<file path="src/rtl/legv8_fetch_unit.sv">
// rtl/legv8_fetch_unit.sv - LEGv8 instruction fetch stage with req/ack memory port and valid/ready output
module legv8_fetch_unit #(
  parameter int                ADDR_W   = 64,
  parameter logic [ADDR_W-1:0] RESET_PC = '0,
  parameter logic [ADDR_W-1:0] PC_INC   = ADDR_W'(4)
) (
  input  logic              clock,
  input  logic              reset,
  output logic              imem_req,
  output logic [ADDR_W-1:0] imem_addr,
  input  logic              imem_ack,
  input  logic [31:0]       imem_rdata,
  output logic [31:0]       instruction,
  output logic              instr_valid,
  input  logic              instr_ready,
  output logic [ADDR_W-1:0] pc,
  input  logic              branch_en,
  input  logic [ADDR_W-1:0] branch_target
);

  typedef enum logic [1:0] {
    IDLE = 2'd0,
    REQ  = 2'd1,
    HOLD = 2'd2
  } state_t;

  // Word alignment mask: instruction addresses never carry byte offset bits.
  localparam logic [ADDR_W-1:0] ALIGN_MASK = ~ADDR_W'(3);

  state_t            state;
  state_t            state_next;
  logic [ADDR_W-1:0] fetch_pc;
  logic [ADDR_W-1:0] fetch_pc_next;
  logic              capture;

  // State and next-fetch address registers; reset aborts any outstanding request.
  always_ff @(posedge clock or posedge reset) begin
    if (reset) begin
      state    <= IDLE;
      fetch_pc <= RESET_PC;
    end else begin
      state    <= state_next;
      fetch_pc <= fetch_pc_next;
    end
  end

  // Next-state, next-fetch-address and decoded outputs from the registered state.
  always_comb begin
    state_next    = state;
    fetch_pc_next = fetch_pc;
    capture       = 1'b0;
    imem_req      = 1'b0;
    instr_valid   = 1'b0;
    imem_addr     = fetch_pc & ALIGN_MASK;
    case (state)
      IDLE: begin
        // Any ack seen here belongs to a request cancelled by reset.
        state_next = REQ;
      end
      REQ: begin
        imem_req = 1'b1;
        if (imem_ack) begin
          capture       = 1'b1;
          fetch_pc_next = fetch_pc + PC_INC;
          state_next    = HOLD;
        end
      end
      HOLD: begin
        instr_valid = 1'b1;
        if (instr_ready) begin
          state_next = REQ;
          // Redirect only once the current word has been consumed.
          if (branch_en) begin
            fetch_pc_next = branch_target & ALIGN_MASK;
          end
        end
      end
      default: begin
        state_next = IDLE;
      end
    endcase
  end

  // Instruction register and its address, loaded on the accepted memory response.
  always_ff @(posedge clock or posedge reset) begin
    if (reset) begin
      instruction <= 32'h0;
      pc          <= RESET_PC;
    end else if (capture) begin
      instruction <= imem_rdata;
      pc          <= fetch_pc;
    end
  end

endmodule

</file>
<file path="config.mk">
export PLATFORM = ihp-sg13g2
export DESIGN_NAME = legv8_fetch_unit
export DESIGN_NICKNAME = d
export VERILOG_FILES = /design/src/rtl/legv8_fetch_unit.sv
export SDC_FILE = /design/constraint.sdc
export NUM_CORES = 1
export LEC_CHECK = 0
export ABC_CLOCK_PERIOD_IN_PS = 9150
export BUFFER_PORTS_ARGS = -buffer_cell sg13g2_buf_4
export CORE_ASPECT_RATIO = 1.4
export CORE_MARGIN = 22
export CORE_UTILIZATION = 39
export DETAILED_ROUTE_END_ITERATION = 8
export GPL_ROUTABILITY_DRIVEN = 1
export GPL_TIMING_DRIVEN = 1
export PLACE_DENSITY_LB_ADDON = 0.12
export SLEW_MARGIN = 10
export SYNTH_ARGS = -nofsm -noshare
export SYNTH_HDL_FRONTEND = slang
export SYNTH_SLANG_ARGS = --single-unit
</file>
<file path="constraint.sdc">
create_clock -name clock -period 9.15 [get_ports clock]
set_input_delay 0.915 -clock clock [delete_from_list [all_inputs] [get_ports clock]]
set_output_delay 0.915 -clock clock [all_outputs]
set_load 0.1 [all_outputs]
</file>
==> impl_metrics.env, run 1 <==
export IMPL_use_metal3_pct=15.0
export IMPL_cp_start_kind="input pin"
export IMPL_place_congestion=0.575
export IMPL_antenna_found_initial=0
export IMPL_use_metal4_pct=0.158
export IMPL_post_cts_resized=0
export IMPL_first_pass_iters=5
export IMPL_route_metal3_wl_um=18100
export IMPL_clock_latency_ps=370
export IMPL_relSlewSlack_pct=78.2
export IMPL_core_area_um2=36200
export IMPL_yosysWarnings=1
export IMPL_rsz0062_at_grt="no"
export IMPL_grt_max_degree=17
export IMPL_syn_area_per_cell_um2=17.6
export IMPL_ys_ff_latch=158
export IMPL_syn_area_um2=14400
export IMPL_cp_required_ps=9390
export IMPL_initial_utilization_pct=39.8
export IMPL_min_to="pc[28]$_DFFE_PP0P_"
export IMPL_cts_buffers_inserted=49
export IMPL_leakage_nw=1180
export IMPL_clockRootBuffer="buf_8"
export IMPL_hold_path_class="register to register"
export IMPL_drt_iter0_markers=444
export IMPL_cp_arrival_ps=2760
export IMPL_ff2ff_setup_slack_ps=6910
export IMPL_status="complete, but fails checks"
export IMPL_synth_cell_types=29
export IMPL_totalWireLength_um=40200
export IMPL_syn_inst=817
export IMPL_hold_viol=0
export IMPL_route_detailed_drc=0
export IMPL_layout_nets=1241
export IMPL_n_antenna_cell=0
export IMPL_cts_tree="done"
export IMPL_hold_path_startpoint="pc[28]$_DFFE_PP0P_"
export IMPL_max_freq_ghz=0.396
export IMPL_p_total_w=0.00407
export IMPL_finalCriticalPeriod_ps=2520
export IMPL_slowest_delay_ps=350
export IMPL_tap_cells=0
export IMPL_io_buffers=256
export IMPL_fanout_violations=1
export IMPL_wl_metal2_um=20800
export IMPL_metal4WireLength_um=1250
export IMPL_path_class="input pin to register"
export IMPL_busiest_layer="Metal2"
export IMPL_setup_tns_ps=0
export IMPL_end_kind="register"
export IMPL_cp_max_fo=8
export IMPL_drtAntennaViolNets=0
export IMPL_clkTransAtPathRegs_ps=30
export IMPL_maxCapViolations=0
export IMPL_cts_hold_fix_buffers=0
export IMPL_grt_pass1_vias=7496
export IMPL_fp_row_count=59
export IMPL_wl_per_cell_um=35.2
export IMPL_vias=7255
export IMPL_grt_pass1_wl_um=58900
export IMPL_critPathBufInv=6
export IMPL_track_usage_pct=9.51
export IMPL_crit_family="buffers and inverters"
export IMPL_p_per_area_nw_per_um2=207
export IMPL_maxSlewViolCount=0
export IMPL_path_cells="buf_4 -> nand3b_1 -> o21ai_1 -> buf_1 -> buf_1 -> buf_1 -> buf_1 -> buf_1 -> nand3_1 -> a22oi_1"
export IMPL_crit_slowest_cell="o21ai_1"
export IMPL_worst_slew_pin_slew_ps=547
export IMPL_clock_path_buffers=3
export IMPL_clkSinkCount=158
export IMPL_drt_vias_per_instance=6.36
export IMPL_yosysTopAreaCellShare_pct=53.7
export IMPL_worstReg2RegEnd="fetch_pc[19]$_DFFE_PP0P_"
export IMPL_yosys_area_top_type="dfrbpq_1"
export IMPL_io_pins=263
export IMPL_ys_flop_type="dfrbpq_1"
export IMPL_cts_setup_buffers=0
export IMPL_peakVddDrop_v=0.00300
export IMPL_cp_common_cell="buf_1"
export IMPL_synth_area_leaders="dfrbpq_1, mux2_1, o21ai_1, buf_1, nor2_1"
export IMPL_die_y_um=271
export IMPL_setup_viol=0
export IMPL_htreeDepth=5
export IMPL_holdPathStages=2
export IMPL_synth_most_common_cell="dfrbpq_1"
export IMPL_design_die_area_um2=56000
export IMPL_violations="max-fanout violations"
export IMPL_dpl_hpwl_um=32300
export IMPL_ys_seq_area_share_pct=53.7
export IMPL_fin_worst_skew_ps=9.21
export IMPL_r2r_start="state[1]$_DFFE_PP0P_"
export IMPL_grt_util_metal2_pct=23.9
export IMPL_synth_commonest_cells="dfrbpq_1, o21ai_1, mux2_1, buf_1, nor2_1"
export IMPL_ff2ff_path_depth=9
export IMPL_syn2layout_area_growth_pct=36.7
export IMPL_final_layout_size_suffix_gt1_share_pct=27.0
export IMPL_period_share_pct=27.6
export IMPL_gr_total_overflow=0
export IMPL_die_w_um=206
how the worst max path moves through the flow:
stage                         from  depth (start not counted)  slack (ps)                  endpoint
after global routing      imem_ack                         10        6450  fetch_pc[19]$_DFFE_PP0P_
after floorplan              reset                          1        5340  fetch_pc[10]$_DFFE_PP0P_
after detailed placement  imem_ack                         10        6280  fetch_pc[19]$_DFFE_PP0P_
after CTS                 imem_ack                         10        6640  fetch_pc[19]$_DFFE_PP0P_
after global placement    imem_ack                         10        6310  fetch_pc[19]$_DFFE_PP0P_
final                     imem_ack                         10        6630  fetch_pc[19]$_DFFE_PP0P_
per-stage QoR:
stage | area (um^2) | hold slack (ps) | utilization [%] | cells | setup slack [ps]
floorplan | 14400 | 263 | - | 820 | 5340
finish | 19700 | 285 | 54.4 | 1140 | 6630
detailed placement | 18200 | 279 | 50.3 | 1089 | 6280
global placement | 18200 | 275 | 50.3 | 1089 | 6310
global route | 19700 | 296 | 54.4 | 1140 | 6450
CTS | 19700 | 287 | 54.4 | 1140 | 6640
cell families after synthesis:
family / count (synthesis) / synth area share [%]
flip-flops: 158 / 53.7
other: 1 / 0.0504
multiplexers: 70 / 8.82
AND/OR/NAND/NOR: 323 / 21.1
AO/OA/AOI/OAI: 155 / 10.8
buffers and inverters: 110 / 5.55
state kept, by name, summed over array words and instances, names as in the netlist:
register and cells:
fetch_pc 62, state 2, pc 62, instruction 32
power by group:
part           internal, W  switching (W)
sequential         0.00131       0.000163
clock             0.000519       0.000236
combinational     0.000509        0.00133
total              0.00234        0.00173
metal layers:
metal   vias up  share of wire (%)
Metal1     3693                  -
Metal2     3378                 52
Metal3      182                 45
Metal4        2                3.1
Metal5        -             0.0025
area by class of cell:
cell class,instances,area (um^2)
clock inverters,2,10.9
fillers,2038,16500
clock buffers,49,1500
multi-input cells,548,5860
inverters,31,169
repair buffers,348,4380
flip-flops and latches,158,7740
tie cells,4,29.0
tightest hold or removal path, cell delays in order, from the launching register on:
cell	delay (ps)
dfrbpq_1	170
nand2_1	40
o21ai_1	40
cell usage in the layout (no fill, tap or decap):
| master | count |
|---|---|
| nand4_1 | 33 |
| nor2_1 | 61 |
| nor2b_1 | 4 |
| nand2b_1 | 19 |
| and2_1 | 16 |
| tielo | 4 |
| o21ai_1 | 87 |
| and3_1 | 10 |
| or2_1 | 6 |
| buf_1 | 92 |
| buf_4 | 256 |
| nand2_1 | 55 |
| nor4_1 | 23 |
| nor3_1 | 26 |
| and4_1 | 12 |
| mux2_1 | 70 |
| nand3b_1 | 9 |
| nor4_2 | 3 |
| or4_1 | 6 |
| buf_16 | 16 |
| inv_1 | 33 |
| dfrbpq_1 | 158 |
| a21o_1 | 9 |
| a22oi_1 | 21 |
| a221oi_1 | 14 |
| or3_1 | 3 |
| buf_8 | 33 |
| a21oi_1 | 24 |
| nand3_1 | 37 |
(Power assumes the default switching activity.)
==> run 2, diff against run 1 <==
--- a/config.mk
+++ b/config.mk
@@ -5,7 +5,7 @@
 export SDC_FILE = /design/constraint.sdc
 export NUM_CORES = 1
 export LEC_CHECK = 0
-export ABC_CLOCK_PERIOD_IN_PS = 9150
+export ABC_CLOCK_PERIOD_IN_PS = 2100
 export BUFFER_PORTS_ARGS = -buffer_cell sg13g2_buf_4
 export CORE_ASPECT_RATIO = 1.4
 export CORE_MARGIN = 22
==> constraint.sdc (replaced) <==
create_clock -name clock -period 2.1 [get_ports clock]
set_input_delay 0.21 -clock clock [delete_from_list [all_inputs] [get_ports clock]]
set_output_delay 0.21 -clock clock [all_outputs]
set_load 0.1 [all_outputs]
==> run 2 against run 1 <==
  * The flow still finishes with violations (max-fanout violations)
  * Clock power increased to 4.4 times the previous value
  * Clock-buffer cell count unchanged
  * Combinational power increased to 4.4 times the previous value
  * Sequential share of layout area decreased by 1.1 points
  * First-iteration DRC count decreased by 8.8%
  * Wire length increased by 3.3%
  * Register-to-register slack got worse by 6700 ps
  * Critical endpoint is now fetch_pc[42]$_DFFE_PP0P_
  * Non-clock buffer count increased by 47
==> impl_metrics.env, run 2 (synthesis gave the netlist of run 1 again) <==
export IMPL_status="complete, but fails checks"
export IMPL_wl_per_cell_um=34.9
export IMPL_hold_path_class="input pin to register"
export IMPL_n_fill_cell=2000
export IMPL_clkTransAtPathRegs_ps=30
export IMPL_syn2layout_area_growth_pct=40.8
export IMPL_first_pass_iters=4
export IMPL_cts_buffers_inserted=49
export IMPL_metal4WireLength_um=1180
export IMPL_max_freq_ghz=0.528
export IMPL_fanout_violations=1
export IMPL_hold_viol=0
export IMPL_startpoint="fetch_pc[30]$_DFFE_PP0P_"
export IMPL_end_kind="register"
export IMPL_relSlewSlack_pct=79.7
export IMPL_finalCriticalPeriod_ps=1890
export IMPL_die_y_um=271
export IMPL_r2r_start="fetch_pc[30]$_DFFE_PP0P_"
export IMPL_io_buffers=256
export IMPL_initial_utilization_pct=39.8
export IMPL_drt_vias_per_instance=6.37
export IMPL_grt_max_degree=17
export IMPL_drtAntennaViolNets=0
export IMPL_drt_iter0_markers=405
export IMPL_dpl_hpwl_um=33300
export IMPL_layout_nets=1288
export IMPL_path_class="register to register"
export IMPL_fin_worst_skew_ps=10.3
export IMPL_post_cts_resized=0
export IMPL_hold_path_startpoint="imem_rdata[17]"
export IMPL_cts_setup_buffers=0
export IMPL_wl_metal2_um=22100
export IMPL_core_area_um2=36200
export IMPL_route_metal3_wl_um=18200
export IMPL_final_common_cell="buf_4"
export IMPL_tap_cells=0
export IMPL_die_w_um=206
export IMPL_holdPathStages=2
export IMPL_fp_row_count=59
export IMPL_grt_pass1_vias=7544
export IMPL_antenna_found_initial=0
export IMPL_design_die_area_um2=56000
export IMPL_clockRootBuffer="buf_8"
export IMPL_route_detailed_drc=0
export IMPL_n_antenna_cell=0
export IMPL_leakage_nw=1150
export IMPL_place_congestion=0.580
export IMPL_maxCapViolations=0
export IMPL_p_per_area_nw_per_um2=879
export IMPL_cp_required_ps=2330
export IMPL_worst_slew_pin_slew_ps=509
export IMPL_vias=7566
export IMPL_cp_start_kind="register"
export IMPL_clock_latency_ps=380
export IMPL_clkSinkCount=158
export IMPL_track_usage_pct=9.66
export IMPL_maxSlewViolCount=0
export IMPL_cts_tree="done"
export IMPL_setup_viol=0
export IMPL_cts_hold_fix_buffers=10
export IMPL_totalWireLength_um=41500
export IMPL_setup_tns_ps=0
export IMPL_peakVddDrop_v=0.0271
export IMPL_mostFrequentLayoutCells="buf_4, dfrbpq_1, buf_1"
export IMPL_final_util_pct=56.0
export IMPL_htreeDepth=5
export IMPL_period_share_pct=90.2
export IMPL_clock_path_buffers=3
export IMPL_ff2ff_path_depth=6
export IMPL_final_layout_size_suffix_gt1_share_pct=26.7
export IMPL_rsz0062_at_grt="no"
export IMPL_cp_max_fo=7
export IMPL_reg_largest_list="fetch_pc: 62 flops, pc: 62 flops, instruction: 32 flops"
export IMPL_cp_arrival_ps=2130
export IMPL_io_pins=263
export IMPL_violations="max-fanout violations"
export IMPL_grt_pass1_wl_um=59400
export IMPL_gr_total_overflow=0
run 2: final cells by class:
cell class,count,area (um^2),share of cell area (%)
flip-flops and latches,158,7740,38.2
multi-input cells,548,5860,28.9
repair buffers,395,4960,24.5
clock buffers,49,1500,7.42
inverters,31,171,0.841
tie cells,4,29.0,0.143
clock inverters,2,10.9,0.0537
run 2: per-layer routing:
metal	global-route usage, %	share of wire (%)	up-vias
Metal4	0.111	2.8	0
Metal5	0	0	-
Metal3	14.7	44	190
Metal1	-	-	3805
Metal2	25.0	53	3571
run 2: where the power goes:
group	total [W]	switching, W	internal [W]
registers	0.00640	0.000686	0.00571
clock network	0.00330	0.00103	0.00226
logic	0.00814	0.00586	0.00228
total	0.0178	0.00758	0.0103
run 2: worst paths after layout:
check / end / slack [ps]
worst max-delay path: fetch_pc[42]$_DFFE_PP0P_ / 210
worst min-delay path: instruction[17]$_DFFE_PP0P_ / 30
worst max register to register: fetch_pc[42]$_DFFE_PP0P_ / 210
worst min register to register: pc[41]$_DFFE_PP0P_ / 280
max in group asynchronous: pc[42]$_DFFE_PP0P_ / 1380
min in group asynchronous: pc[32]$_DFFE_PP0P_ / 280
run 2: per-stage QoR:
step,worst slack [ps],hold WS (ps),std cells,power (W),area (um^2)
5_1_grt,57.9,1.02,1187,0.0185,20300
2_1_floorplan,289,263,820,0.0121,14400
3_5_place_dp,256,281,1114,0.0146,18400
3_3_place_gp,353,276,1114,0.0146,18400
4_1_cts,215,0.463,1175,0.0179,20100
6_report,206,29.2,1187,0.0178,20300
run 2: critical path, stage by stage, from the launching register on:
cell and delay, ps:
dfrbpq_1 300, nand4_1 250, buf_1 180, nor4_1 240, nand4_1 370, nor4_1 280, a221oi_1 140
